**config.mk**
```make
export PLATFORM = ihp-sg13g2
export DESIGN_NAME = des_decrypt_key_stream
export DESIGN_NICKNAME = d
export VERILOG_FILES = /design/src/rtl/des_decrypt_key_stream.sv
export SDC_FILE = /design/constraint.sdc
export NUM_CORES = 1
export LEC_CHECK = 0
export BUFFER_PORTS_ARGS = -buffer_cell sg13g2_buf_4
export CORE_MARGIN = 24
export CORE_UTILIZATION = 30
export CTS_BUF_LIST = sg13g2_buf_2
export CTS_CLUSTER_DIAMETER = 100
export DETAILED_ROUTE_END_ITERATION = 8
export GPL_TIMING_DRIVEN = 1
export RECOVER_POWER = 25
export SLEW_MARGIN = 20
export SYNTH_ARGS = -nofsm -noshare
export SYNTH_HDL_FRONTEND = slang
export SYNTH_SLANG_ARGS = --single-unit
```
**constraint.sdc**
```tcl
create_clock -name clk -period 3 [get_ports clk]
set_input_delay 0.6 -clock clk [delete_from_list [all_inputs] [get_ports clk]]
set_output_delay 0.6 -clock clk [all_outputs]
set_load 0.01 [all_outputs]
```
**src/rtl/des_decrypt_key_stream.sv**
```systemverilog
`default_nettype none
// ============================================================================
// Module   : des_decrypt_key_stream
// Purpose  : DES decryption key schedule; streams K16..K1 over valid/ready.
// Revision : 1.0 - initial release
// ============================================================================
module des_decrypt_key_stream (
    input  logic        clk,
    input  logic        rst_n,
    input  logic        start,
    input  logic [1:64] keyIn,
    input  logic        subkey_ready,
    output logic [1:48] subkey,
    output logic        subkey_valid,
    output logic [4:0]  key_num,
    output logic        busy,
    output logic        done
);

    typedef enum logic [2:0] {
        S_IDLE = 3'd0,
        S_LOAD = 3'd1,
        S_CALC = 3'd2,
        S_OUT  = 3'd3,
        S_ROT  = 3'd4,
        S_DONE = 3'd5
    } state_t;

    localparam int c_PC1 [56] = '{
        57, 49, 41, 33, 25, 17,  9,  1, 58, 50, 42, 34, 26, 18,
        10,  2, 59, 51, 43, 35, 27, 19, 11,  3, 60, 52, 44, 36,
        63, 55, 47, 39, 31, 23, 15,  7, 62, 54, 46, 38, 30, 22,
        14,  6, 61, 53, 45, 37, 29, 21, 13,  5, 28, 20, 12,  4
    };

    localparam int c_PC2 [48] = '{
        14, 17, 11, 24,  1,  5,  3, 28, 15,  6, 21, 10,
        23, 19, 12,  4, 26,  8, 16,  7, 27, 20, 13,  2,
        41, 52, 31, 37, 47, 55, 30, 40, 51, 45, 33, 48,
        44, 49, 39, 56, 34, 53, 46, 42, 50, 36, 29, 32
    };

    function automatic logic [1:56] f_pc1(input logic [1:64] k);
        logic [1:56] r;
        r = '0;
        for (int i = 0; i < 56; i++) begin
            r[i+1] = k[c_PC1[i]];
        end
        return r;
    endfunction

    function automatic logic [1:48] f_pc2(input logic [1:56] cd);
        logic [1:48] r;
        r = '0;
        for (int i = 0; i < 48; i++) begin
            r[i+1] = cd[c_PC2[i]];
        end
        return r;
    endfunction

    state_t      r_state;
    logic [1:64] r_key;
    logic [1:28] r_c;
    logic [1:28] r_d;
    logic        r_start_prev;

    logic        w_start_edge;
    logic        w_handshake;
    logic        w_single_shift;
    logic [1:56] w_pc1;
    logic [1:48] w_pc2;

    assign w_start_edge   = start & ~r_start_prev;
    assign w_handshake    = subkey_valid & subkey_ready;
    assign w_single_shift = (key_num == 5'd1) | (key_num == 5'd2) |
                            (key_num == 5'd9) | (key_num == 5'd16);
    assign w_pc1          = f_pc1(r_key);
    assign w_pc2          = f_pc2({r_c, r_d});

    always_ff @(posedge clk or negedge rst_n) begin
        if (!rst_n) begin
            r_state      <= S_IDLE;
            r_key        <= '0;
            r_c          <= '0;
            r_d          <= '0;
            r_start_prev <= 1'b0;
            subkey       <= '0;
            subkey_valid <= 1'b0;
            key_num      <= 5'd0;
            busy         <= 1'b0;
            done         <= 1'b0;
        end else begin
            r_start_prev <= start;
            case (r_state)
                S_IDLE: begin
                    if (w_start_edge) begin
                        r_key   <= keyIn;
                        busy    <= 1'b1;
                        key_num <= 5'd16;
                        r_state <= S_LOAD;
                    end
                end
                // C16/D16 equal C0/D0, so K16 needs no rotation
                S_LOAD: begin
                    r_c     <= w_pc1[1:28];
                    r_d     <= w_pc1[29:56];
                    r_state <= S_CALC;
                end
                S_CALC: begin
                    subkey       <= w_pc2;
                    subkey_valid <= 1'b1;
                    r_state      <= S_OUT;
                end
                S_OUT: begin
                    if (w_handshake) begin
                        subkey_valid <= 1'b0;
                        if (key_num == 5'd1) begin
                            done    <= 1'b1;
                            busy    <= 1'b0;
                            r_state <= S_DONE;
                        end else begin
                            r_state <= S_ROT;
                        end
                    end
                end
                // Undo the forward left shift of round key_num: rotate right
                S_ROT: begin
                    if (w_single_shift) begin
                        r_c <= {r_c[28], r_c[1:27]};
                        r_d <= {r_d[28], r_d[1:27]};
                    end else begin
                        r_c <= {r_c[27:28], r_c[1:26]};
                        r_d <= {r_d[27:28], r_d[1:26]};
                    end
                    key_num <= key_num - 5'd1;
                    r_state <= S_CALC;
                end
                S_DONE: begin
                    if (!start) begin
                        done    <= 1'b0;
                        r_state <= S_IDLE;
                    end
                end
                default: begin
                    r_state <= S_IDLE;
                end
            endcase
        end
    end

endmodule
`default_nettype wire

```
---- Word-level counts from Yosys, hierarchy flattened ----
Cells that the tools add are included.
word-level totals
  bits in registers ....................... 180
  input bits .............................. 68
  output and inout port bits .............. 56
  logic and storage cells ................. 64
operators by class
  $add $sub $neg .......................... 1
  eq/ne operators ......................... 13
  muxes and demuxes ....................... 21
  bitwise logic cells ..................... 6
  reductions and logical operators ........ 13
operators with widths
  operator                                           count
  case mux 28 bit (2 select lines)                   2
  two-way mux 28 bit                                 2
  case mux 3 bit (5 select lines)                    1
  case mux 5 bit (2 select lines)                    1
  nonzero test 2 bit                                 5
  two-way mux 3 bit                                  3
  two-way mux 1 bit                                  8
  inequality test 2 bit (second input constant)      4
  AND reduction 4 bit                                2
  == test 3 x 2 -> 1 bit (second input constant)     2
  == test 3 bit (second input constant)              2
  case mux 1 bit (2 select lines)                    3
  AND reduction 2 bit                                3
  == test 5 x 1 -> 1 bit (second input constant)     1
  == test 5 x 2 -> 1 bit (second input constant)     1
  == test 5 x 4 -> 1 bit (second input constant)     1
  == test 5 bit (second input constant)              1
  two-way mux 5 bit                                  1
  subtractor 5 x 1 -> 5 bit (second input constant)  1
  == test 3 x 1 -> 1 bit (second input constant)     1
  zero test 3 bit                                    1
  OR 1 bit                                           3
  AND reduction 3 bit                                1
  bitwise AND 1 bit                                  2
  2 further kinds                                    2

---- Depth between registers and ports, before layout ----
Gate-level depths: netlist of the first run.
  word-level depth ........................ 6
  depth in mapped cells ................... 8
  gate-level depth less buffers ........... 4

---- Worst setup path before layout of the first run ----
OpenSTA, ideal clock, no wires.
  path kind ............................... input-to-reg
  start ................................... input start
  end ..................................... register r_key[12] (netlist name)
  library setup time ...................... 0.122 ns
  arrival ................................. 1.269 ns
  required time ........................... 2.878 ns
  setup slack ............................. 1.609 ns
  stages on the path ...................... 6
  buffers on the path ..................... 3
  cell sequence ........................... nor2b_1 -> and3_1 -> buf_8 -> buf_16 -> buf_8 -> mux2_1
between the ends
  cells in the longest elaborated chain, start to end .. 2
ends and longest elaborated chain
  item                                  RTL line  text
  start: declaration                    10        input logic start,
  bitwise AND 1 bit                     73        assign w_start_edge = start & ~r_start_prev;
  AND reduction 2 bit (no source line)  -
  end signal: assignment                97        r_key <= keyIn;
  end: declaration                      62        logic [1:64] r_key;
Every way passes these cells.
A chain may end at the register's enable or synchronous reset.

---- Final worst setup path of the first run ----
  start ................................... register key_num[2]
  end ..................................... output key_num[2]
RTL lines
  item                      RTL line  text
  start: declaration        15        output logic [4:0] key_num,
  start signal: assignment  135       key_num <= key_num - 5'd1;
No word-level cell between the ends.

==> impl_metrics.env, run 1 <==
export IMPL_status="finished with violations"
export IMPL_violations="max-fanout violations"
export IMPL_yosys_area_share_simple_pct=25.4
export IMPL_well_tap_count=0
export IMPL_port_buffers=115
export IMPL_p_leak_nw=2580
export IMPL_ys_top_cells_by_area="dfrbpq_1, mux2_1, nor4_2"
export IMPL_wl_mm=39.7
export IMPL_cts_resized=0
export IMPL_synth_net_count=1012
export IMPL_critPathKind="flop to primary output"
export IMPL_worstPathRequired_ns=2.40
export IMPL_std_cell_rows=64
export IMPL_reg2reg_depth=7
export IMPL_die_area_um2=87300
export IMPL_drv_slew=0
export IMPL_seq_area_um2=8430
export IMPL_max_slew_margin_pct=79.0
export IMPL_synth_top_area_share_pct=45.9
export IMPL_rsz0062_at_grt="false"
export IMPL_crit_end="key_num[2]"
export IMPL_clockBufferDepth=3
export IMPL_synth_seq_cells=172
export IMPL_cts_hold_buffers=0
export IMPL_max_cap_viol_count=0
export IMPL_setup_viol=0
export IMPL_dp_hpwl_mm=30.1
export IMPL_hp_class="primary input to flop"
export IMPL_r2r_setup_slack_ns=1.10
export IMPL_syn2layout_area_growth_pct=9.82
export IMPL_fill_cells=3827
export IMPL_start_util_pct=30.7
export IMPL_hold_viol=0
export IMPL_synth_area_mux_share_pct=10.4
export IMPL_num_io_pins=124
export IMPL_ys_seq_area_share_pct=45.9
export IMPL_grt_pass1_vias=8394
export IMPL_overflow=0
export IMPL_track_usage_pct=5.87
export IMPL_place_congestion=0.482
export IMPL_ir_drop_mv=3.68
export IMPL_cp_slowest_stage_delay_ns=0.32
export IMPL_max_freq_ghz=0.513
export IMPL_finClkSkew_ns=0.0187
export IMPL_synth_comb_area_leader="simple AND/OR/NAND/NOR gates"
export IMPL_critPathMaxFanout=8
export IMPL_cts_tree="built"
export IMPL_antennaDiodeCount=0
export IMPL_crit_top_cell="buf_1"
export IMPL_insertion_delay_ns=0.46
export IMPL_post_route_min_period_ns=1.95
export IMPL_design_area_um2=20200
export IMPL_yosysWarnings=1
export IMPL_drtPass1Iterations=5
export IMPL_power_density_nw_per_um2=535
export IMPL_critical_path_startpoint="key_num[2]"
export IMPL_grt_max_degree=17
export IMPL_synth_area_per_cell_um2=19.5
export IMPL_die_height_um=295
export IMPL_crit_path_start_kind="flop"
export IMPL_cts_buffers=49
export IMPL_synth_xor_area_share_pct=0.158
export IMPL_synth_cell_type_count=30
export IMPL_synth_compound_area_share_pct=9.77
export IMPL_crit_path_top_delay_cell="dfrbpq_1"
export IMPL_drive_above_1_share_pct=24.8
export IMPL_multi_input_area_um2=8400
export IMPL_finalNetCount=1234
export IMPL_grt_pass1_wl_mm=60.3
export IMPL_die_w_um=295
export IMPL_via_per_inst=6.89
export IMPL_synth_cells=944
export IMPL_fin_crit_sh_pct=64.9
export IMPL_drc=0
export IMPL_syn_area_um2=18400
export IMPL_worstReg2RegEnd="r_c[14]"
export IMPL_cts_sinks=172
export IMPL_path_cells="buf_1 -> buf_1 -> buf_4"
export IMPL_cts_clk_slew_worst_paths_ns=0.07
export IMPL_htree_levels=5
export IMPL_cts_setup_buffers=0
export IMPL_ant_nets=0
export IMPL_placed_area_um2=19700
export IMPL_synth_top_cell_by_area="dfrbpq_1"
export IMPL_fanout_violations=1
export IMPL_r2r_start="key_num[2]"
export IMPL_fin_setup_tns_ns=0
export IMPL_num_vias=8101
export IMPL_antenna_found_initial=0
export IMPL_root_buffer="buf_2"
export IMPL_fp_coreArea_um2=59800
export IMPL_worst_setup_path_end_kind="primary output"
export IMPL_wl_per_cell_um=33.8
export IMPL_tightest_slew_ns=0.526
export IMPL_worstPathArrival_ns=1.35
export IMPL_drtIter0Drc=503
## cells in the final DEF (no fill, tap or decap)
| master | netlist | layout |
|---|---|---|
| dfrbpq_1 | 172 | 172 |
| buf_1 | 15 | 160 |
| o21ai_1 | 120 | 120 |
| buf_4 | 13 | 114 |
| mux2_1 | 105 | 105 |
| nor4_2 | 80 | 80 |
| nor3_1 | 74 | 74 |
| nor2_1 | 60 | 60 |
| nor2b_1 | 58 | 58 |
| a22oi_1 | 58 | 58 |
| buf_2 | 40 | 50 |
| nor3_2 | 41 | 41 |
| nor4_1 | 33 | 33 |
| inv_1 | 1 | 13 |
| nand2_1 | 8 | 8 |
| a21oi_1 | 7 | 7 |
| nor2_2 | 3 | 3 |
| nor2b_2 | 3 | 3 |
| or2_1 | 3 | 3 |
| and3_1 | 2 | 2 |
| nand2b_1 | 2 | 2 |
| xor2_1 | 2 | 2 |
| and2_1 | 2 | 2 |
| nand3_1 | 2 | 2 |
| inv_2 | 1 | 1 |
| or4_1 | 1 | 1 |
| or3_1 | 1 | 1 |
| a21o_1 | 1 | 1 |
## layer usage
layer   wire length [µm]  GRT usage, %
Metal5                34             0
Metal2             19200          13.8
Metal4              1460        0.0579
Metal3             19000          10.0
## state kept, by name (all words and copies together), names as in the netlist
name,cells
subkey_valid,1
key_num,5
r_start_prev,1
r_d,28
r_state,3
busy,1
r_key,56
subkey,48
done,1
r_c,28
## worst min path at each step
stage / from / depth (start not counted) / to / slack [ns]
finish: start / 1 / r_start_prev / 0.29
global route: start / 1 / r_start_prev / 0.21
CTS: start / 1 / r_start_prev / 0.22
detailed placement: done / 2 / done / 0.30
global placement: busy / 2 / busy / 0.30
floorplan: done / 2 / done / 0.30
## power breakdown
group          switching [W]  internal [W]  total, W
sequential          0.000774       0.00472   0.00549
combinational        0.00237       0.00202   0.00439
clock               0.000567      0.000336  0.000906
## logic make-up after synthesis
family / after synthesis
flip-flops: 172
XOR/XNOR: 2
AND/OR/NAND/NOR: 373
AO/OA/AOI/OAI: 186
buffers and inverters: 106
multiplexers: 105
## cell type report
cell class	instances	area share (%)
Inverter	2	0.0630
Timing Repair Buffer	275	14.0
Clock buffer	49	2.20
Sequential cell	172	41.8
Multi-Input combinational cell	666	41.6
Clock inverter	12	0.324
## critical path, delay by kind of cell (launching register included)
kind                   cells  cell delay [ns]
buffers and inverters      3             0.57
DFF                        1             0.32
## synthesized netlist by cell type
master	n
nand3_1	2
nor4_2	80
inv_1	1
or3_1	1
nand2_1	8
o21ai_1	120
nor3_1	74
or2_1	3
xor2_1	2
and2_1	2
mux2_1	105
inv_2	1
nor4_1	33
nand2b_1	2
and3_1	2
buf_8	35
nor3_2	41
nor2_1	60
dfrbpq_1	172
or4_1	1
a22oi_1	58
buf_2	40
buf_16	1
buf_4	13
nor2b_1	58
buf_1	15
nor2_2	3
nor2b_2	3
a21oi_1	7
a21o_1	1
## stage by stage
step                power [W]  hold WS [ns]  utilization [%]  setup slack, ns  instances
CTS                    0.0108         0.220             33.8             1.01       1176
global placement      0.00988         0.304             32.9             1.02       1115
finish                 0.0108         0.292             33.7             1.05       1176
detailed placement    0.00996         0.301             32.9            0.999       1115
floorplan             0.00887         0.299                -             1.61        944
global route           0.0115         0.208             33.7            0.880       1176
(Power assumes the default switching activity.)
==> run 2, diff against run 1 <==
==> constraint.sdc (replaced) <==
create_clock -name clk -period 1.8 [get_ports clk]
set_input_delay 0.36 -clock clk [delete_from_list [all_inputs] [get_ports clk]]
set_output_delay 0.36 -clock clk [all_outputs]
set_load 0.01 [all_outputs]
==> run 2 against run 1 <==
The flow still finishes with violations (max-fanout violations). Final cell count grew 2.0%. Register-to-register slack lost 0.80 ns. Die area is the same. Sequential share of layout area shrank 0.68 points. Via count shrank 0.95%. Combinational power grew 71%. Setup slack lost 0.75 ns. Routed wire length shrank 0.24%. Clock-buffer cell count is the same. First-iteration DRC count shrank 7.2%. Non-clock buffer count grew 23. Sequential power grew 66%. Critical path type is now flop to flop.
==> impl_metrics.env, run 2 (same netlist as run 1, synthesis figures left out) <==
export IMPL_cts_sinks=172
export IMPL_violations="max-fanout violations"
export IMPL_clockBufferDepth=3
export IMPL_reg2reg_depth=8
export IMPL_largest_reg_flops=56
export IMPL_crit_top_cell="buf_1"
export IMPL_grt_pass1_wl_mm=60.5
export IMPL_hold_path_startpoint="keyIn[11]"
export IMPL_largest_register="r_key"
export IMPL_drc=0
export IMPL_dp_cells=1137
export IMPL_layout_commonest_cell="dfrbpq_1"
export IMPL_tightest_slew_ns=0.318
export IMPL_cts_setup_buffers=0
export IMPL_htree_levels=5
export IMPL_rsz0062_at_grt="false"
export IMPL_overflow=0
export IMPL_r2r_start="r_state[1]"
export IMPL_drv_slew=0
export IMPL_max_freq_ghz=0.669
export IMPL_die_area_um2=87300
export IMPL_fp_coreArea_um2=59800
export IMPL_crit_path_top_delay_cell="dfrbpq_1"
export IMPL_instances_no_fill=1199
export IMPL_drive_above_1_share_pct=26.5
export IMPL_antenna_found_initial=0
export IMPL_hold_viol=0
export IMPL_crit_end="r_c[8]"
export IMPL_port_buffers=115
export IMPL_worst_setup_path_end_kind="flop"
export IMPL_wl_mm=39.6
export IMPL_std_cell_rows=64
export IMPL_via_per_inst=6.69
export IMPL_hp_class="primary input to flop"
export IMPL_grt_max_degree=17
export IMPL_drtPass1Iterations=7
export IMPL_wl_per_cell_um=33.1
export IMPL_insertion_delay_ns=0.45
export IMPL_worstReg2RegEnd="r_c[8]"
export IMPL_start_util_pct=30.7
export IMPL_well_tap_count=0
export IMPL_ant_nets=0
export IMPL_post_route_min_period_ns=1.50
export IMPL_holdPathStages=2
export IMPL_fill_cells=3834
export IMPL_critPathMaxFanout=8
export IMPL_track_usage_pct=5.89
export IMPL_largestRegisters="r_key: 56 flops, subkey: 48 flops"
export IMPL_fin_crit_sh_pct=83.1
export IMPL_r2r_setup_slack_ns=0.30
export IMPL_finClkSkew_ns=0.0272
export IMPL_finalNetCount=1257
export IMPL_grt_pass1_vias=8533
export IMPL_root_buffer="buf_2"
export IMPL_status="finished with violations"
export IMPL_worstPathRequired_ns=2.11
export IMPL_drtIter0Drc=467
export IMPL_num_io_pins=124
export IMPL_path_delay_family="buffers and inverters"
export IMPL_critical_path_depth=8
export IMPL_antennaDiodeCount=0
export IMPL_cts_tree="built"
export IMPL_syn2layout_area_growth_pct=11.6
export IMPL_worstPathArrival_ns=1.81
export IMPL_ir_drop_mv=8.54
export IMPL_pre_cts_ws_ns=0.307
export IMPL_critPathKind="flop to flop"
export IMPL_critical_path_startpoint="r_state[1]"
export IMPL_path_cells="buf_1 -> buf_1 -> buf_1 -> buf_1 -> nor2_1 -> a22oi_1 -> nor4_2 -> nor3_2"
export IMPL_crit_path_start_kind="flop"
export IMPL_dp_hpwl_mm=30.6
export IMPL_cts_buffers=49
export IMPL_layout_common_cells="dfrbpq_1, buf_1, o21ai_1"
export IMPL_fin_setup_tns_ns=0
export IMPL_path_buf_inv=4
export IMPL_power_density_nw_per_um2=886
export IMPL_cts_clk_slew_worst_paths_ns=0.09
export IMPL_cts_resized=0
export IMPL_max_slew_margin_pct=87.3
export IMPL_setup_viol=0
export IMPL_die_height_um=295
export IMPL_fanout_violations=1
export IMPL_cp_slowest_stage_delay_ns=0.25
export IMPL_seq_area_um2=8430
export IMPL_num_vias=8024
export IMPL_p_leak_nw=2560
export IMPL_die_w_um=295
export IMPL_timing_final_ws_setup_ns=0.304
export IMPL_multi_input_area_um2=8400
export IMPL_max_cap_viol_count=0
export IMPL_place_congestion=0.484
## run 2: cell types whose count changed in the layout (fill, tap and decap cells not counted)
| cell | before | now |
|---|---|---|
| buf_1 | 160 | 156 |
| dlygate4sd3_1 | 0 | 1 |
| buf_8 | 0 | 8 |
| buf_2 | 50 | 69 |
| buf_4 | 114 | 113 |
## run 2: routing by layer
metal | up-vias | wire, µm | global-route usage [%]
Metal1 | 4116 | - | -
Metal2 | 3720 | 19700 | 13.5
Metal3 | 184 | 18900 | 10.3
Metal4 | 4 | 979 | 0.0772
Metal5 | - | 13 | 0
## run 2: how the worst min path moves through the flow
stage | to | slack [ns]
after detailed placement | busy | 0.30
after global placement | busy | 0.31
after global routing | r_key[11] | 0.005
final | r_key[11] | 0.09
after floorplan | done | 0.30
after CTS | r_key[53] | 0.05
## run 2: worst register-to-register path, stage by stage (launching register included)
cell and delay [ns]:
dfrbpq_1 0.25, buf_1 0.20, buf_1 0.17, buf_1 0.16, buf_1 0.18, nor2_1 0.08, a22oi_1 0.15, nor4_2 0.08
nor3_2 0.08
## run 2: power breakdown
| group | internal (W) | total, W | switching [W] |
|---|---|---|---|
| clock network | 0.000560 | 0.00151 | 0.000948 |
| registers | 0.00786 | 0.00914 | 0.00128 |
| logic | 0.00353 | 0.00752 | 0.00399 |
| total | 0.0120 | 0.0182 | 0.00621 |
## run 2: repair_timing
item,CTS,global route
hold buffers,1,0
endpoints found under the hold margin,1,0
setup endpoints to repair,0,0
## run 2: cell type report
type                            instances  area share [%]
Clock buffer                           49            2.17
Clock inverter                         12           0.319
Inverter                                2          0.0619
Multi-Input combinational cell        666            41.0
Sequential cell                       172            41.1
Timing Repair Buffer                  298            15.4
## run 2: through the flow
step | power, W | utilization (%) | hold WS, ns | instance area (µm²)
after CTS | 0.0183 | 34.4 | 0.0550 | 20600
after global placement | 0.0167 | 33.5 | 0.305 | 20000
after detailed placement | 0.0168 | 33.5 | 0.302 | 20000
final | 0.0182 | 34.3 | 0.0941 | 20500
after floorplan | 0.0148 | - | 0.299 | 18400
after global routing | 0.0193 | 34.3 | 0.00543 | 20500
==> run 3, diff against run 2 <==
--- a/config.mk
+++ b/config.mk
@@ -5,6 +5,7 @@
 export SDC_FILE = /design/constraint.sdc
 export NUM_CORES = 1
 export LEC_CHECK = 0
+export ABC_AREA = 1
 export BUFFER_PORTS_ARGS = -buffer_cell sg13g2_buf_4
 export CORE_MARGIN = 24
 export CORE_UTILIZATION = 30
==> constraint.sdc (replaced) <==
create_clock -name clk -period 1.32 [get_ports clk]
set_input_delay 0.264 -clock clk [delete_from_list [all_inputs] [get_ports clk]]
set_output_delay 0.264 -clock clk [all_outputs]
set_load 0.01 [all_outputs]
==> run 3 against run 2 <==
The flow still finishes with violations (max-fanout violations). Synthesized cell count decreased by 10%. Utilization grew 4.3 points. Routed wire length fell by 20%. Synthesized area down 20%. Die area shrank 17%. Total power grew 18%. Global-route usage decreased by 0.10 points. Largest cell class unchanged.
==> impl_metrics.env, run 3 <==
export IMPL_grt_pass1_wl_mm=48.9
export IMPL_grt_pass1_vias=7120
export IMPL_path_cells="dlygate4sd3_1 -> dlygate4sd2_1 -> inv_1 -> nor2_1 -> nand2_1 -> buf_8 -> buf_1 -> mux2_1"
export IMPL_cts_sinks=172
export IMPL_clockBufferDepth=3
export IMPL_max_cap_viol_count=0
export IMPL_cts_buffers=49
export IMPL_synth_cells=845
export IMPL_max_freq_ghz=0.788
export IMPL_worst_setup_path_end_kind="flop"
export IMPL_htree_levels=5
export IMPL_fp_coreArea_um2=47600
export IMPL_drtIter0Drc=270
export IMPL_grt_max_degree=17
export IMPL_track_usage_pct=5.78
export IMPL_worstPathArrival_ns=1.59
export IMPL_largest_register="r_key"
export IMPL_critPathMaxFanout=8
export IMPL_port_buffers=115
export IMPL_design_area_um2=18300
export IMPL_rsz0062_at_grt="false"
export IMPL_syn2layout_area_growth_pct=25.2
export IMPL_hp_class="flop to flop"
export IMPL_well_tap_count=0
export IMPL_die_w_um=269
export IMPL_synth_xor_area_share_pct=0.0991
export IMPL_yosysWarnings=1
export IMPL_num_io_pins=124
export IMPL_fin_setup_tns_ns=0
export IMPL_post_route_min_period_ns=1.27
export IMPL_fanout_violations=1
export IMPL_ys_top_cells_by_area="dfrbpq_1, nand3_1, a21oi_1"
export IMPL_crit_path_top_delay_cell="dlygate4sd3_1"
export IMPL_wl_mm=31.9
export IMPL_insertion_delay_ns=0.44
export IMPL_root_buffer="buf_2"
export IMPL_ir_drop_mv=32.6
export IMPL_num_vias=6759
export IMPL_hold_viol=0
export IMPL_die_height_um=269
export IMPL_synth_top_area_share_pct=57.5
export IMPL_largest_reg_flops=56
export IMPL_ant_nets=0
export IMPL_max_slew_margin_pct=90.3
export IMPL_drv_slew=0
export IMPL_tightest_slew_ns=0.242
export IMPL_crit_path_start_kind="primary input"
export IMPL_cts_tree="built"
export IMPL_p_leak_nw=1940
export IMPL_drtPass1Iterations=4
export IMPL_cp_slowest_stage_delay_ns=0.35
export IMPL_synth_net_count=913
export IMPL_wl_per_cell_um=27.7
export IMPL_dp_hpwl_mm=24.5
export IMPL_status="finished with violations"
export IMPL_fin_crit_sh_pct=96.1
export IMPL_synth_commonest_cells="dfrbpq_1, nand3_1, a21oi_1, nand2_1, inv_1"
export IMPL_combPwrFrac_pct=36.6
export IMPL_cts_clk_slew_worst_paths_ns=0.06
export IMPL_critPathKind="primary input to flop"
export IMPL_violations="max-fanout violations"
export IMPL_synth_cell_type_count=25
export IMPL_synth_area_per_cell_um2=17.3
export IMPL_antenna_found_initial=0
export IMPL_synth_main_ff_cell="dfrbpq_1"
export IMPL_finClkSkew_ns=0.0222
export IMPL_syn_area_um2=14700
export IMPL_finalNetCount=1211
export IMPL_synth_most_common_cell="dfrbpq_1"
export IMPL_power_density_nw_per_um2=1170
export IMPL_antennaDiodeCount=0
export IMPL_synth_area_mux_share_pct=6.94
export IMPL_netSwitchingFraction_pct=30.5
export IMPL_place_congestion=0.521
export IMPL_fill_cells=2971
export IMPL_path_buf_inv=5
export IMPL_synth_comb_area_leader="simple AND/OR/NAND/NOR gates"
export IMPL_path_delay_family="buffers and inverters"
export IMPL_seq_power_share_pct=54.0
export IMPL_worstPathRequired_ns=1.64
export IMPL_drive_above_1_share_pct=18.6
export IMPL_placed_area_um2=16900
export IMPL_drc=0
export IMPL_cts_setup_buffers=0
export IMPL_synth_seq_cells=172
export IMPL_via_per_inst=5.86
export IMPL_clkPwrFrac_pct=9.4
export IMPL_layout_commonest_cell="dfrbpq_1"
export IMPL_std_cell_rows=57
export IMPL_intPower_w=0.0149
export IMPL_setup_viol=0
export IMPL_switching_power_w=0.00655
export IMPL_r2r_setup_slack_ns=0.07
export IMPL_largestRegisters="r_key: 56 flops, subkey: 48 flops"
export IMPL_synth_compound_area_share_pct=10.9
export IMPL_die_area_um2=72400
export IMPL_yosys_area_share_simple_pct=17.1
export IMPL_ys_seq_area_share_pct=57.5
export IMPL_layout_common_cells="dfrbpq_1, buf_4, nand3_1"
export IMPL_overflow=0
export IMPL_synth_top_cell_by_area="dfrbpq_1"
export IMPL_start_util_pct=30.8
run 3: cell count changes after synthesis, moves of 67 or more:
cell,delta
a21oi_1,+109
inv_1,+67
nand2_1,+108
nand3_1,+116
nor3_1,-73
nor4_2,-80
o21ai_1,-67
run 3: what timing repair did:
action                     4_1_cts  5_1_grt
setup endpoints to repair        0       41
hold buffers                    51        7
hold endpoints to repair        52        7
gates resized for setup          0        9
run 3: logic make-up (layout without fill, tap and decap cells):
group | Yosys count | in the layout
compound gates | 174 | 174
xor+xnor | 1 | 1
buf+inv | 132 | 440
flops | 172 | 172
mux | 56 | 56
simple gates | 310 | 310
run 3: worst paths after layout:
check / start / end / cells after the start
worst min register to register: subkey[46] / subkey[46] / 2
min in group asynchronous: rst_n / r_c[17] / 2
worst min-delay path: subkey[46] / subkey[46] / 2
worst max-delay path: start / r_key[50] / 8
max in group asynchronous: rst_n / r_key[9] / 4
worst max register to register: r_state[1] / r_d[9] / 7
run 3: final cells by class:
type                    count  area, µm²  share of cell area (%)
flip-flops and latches    172       8430                    46.0
multi-input cells         541       5130                    28.0
repair buffers            309       3880                    21.1
clock buffers              49        445                    2.42
inverters                  70        388                    2.12
clock inverters            12       65.3                   0.356
run 3: power by group through the flow:
| stage | sequential, W | combinational (W) | clock [W] |
|---|---|---|---|
| 2_1_floorplan | 0.0115 | 0.00490 | 0 |
| 3_3_place_gp | 0.0117 | 0.00752 | 0 |
| 6_report | 0.0116 | 0.00785 | 0.00202 |
| 4_1_cts | 0.0116 | 0.00786 | 0.00205 |
| 5_1_grt | 0.0118 | 0.00875 | 0.00229 |
| 3_5_place_dp | 0.0117 | 0.00770 | 0 |
run 3: layer usage:
layer	track usage (%)	wire (µm)	share of wire, %	up-vias
Metal1	-	-	-	3566
Metal2	13.9	16800	53	3082
Metal3	9.60	14500	46	109
Metal4	0.0829	495	1.6	2
Metal5	0	34	0.11	-
run 3: stage by stage:
stage	setup WS, ns	hold slack (ns)	power (W)	util [%]	instances
global placement	0.102	0.283	0.0192	35.5	1033
global route	0.00181	0.276	0.0228	38.5	1153
CTS	0.0389	0.0000354	0.0215	38.4	1146
detailed placement	0.0774	0.284	0.0194	35.5	1034
floorplan	0.286	0.281	0.0164	-	845
finish	0.0516	0.298	0.0215	38.5	1153
run 3: worst reg2reg max path: cells and delay by family, from the launching register on:
| kind | cells | stage delay (ns) |
|---|---|---|
| buf+inv | 3 | 0.54 |
| simple gates | 2 | 0.14 |
| compound gates | 2 | 0.20 |
| flops | 1 | 0.25 |
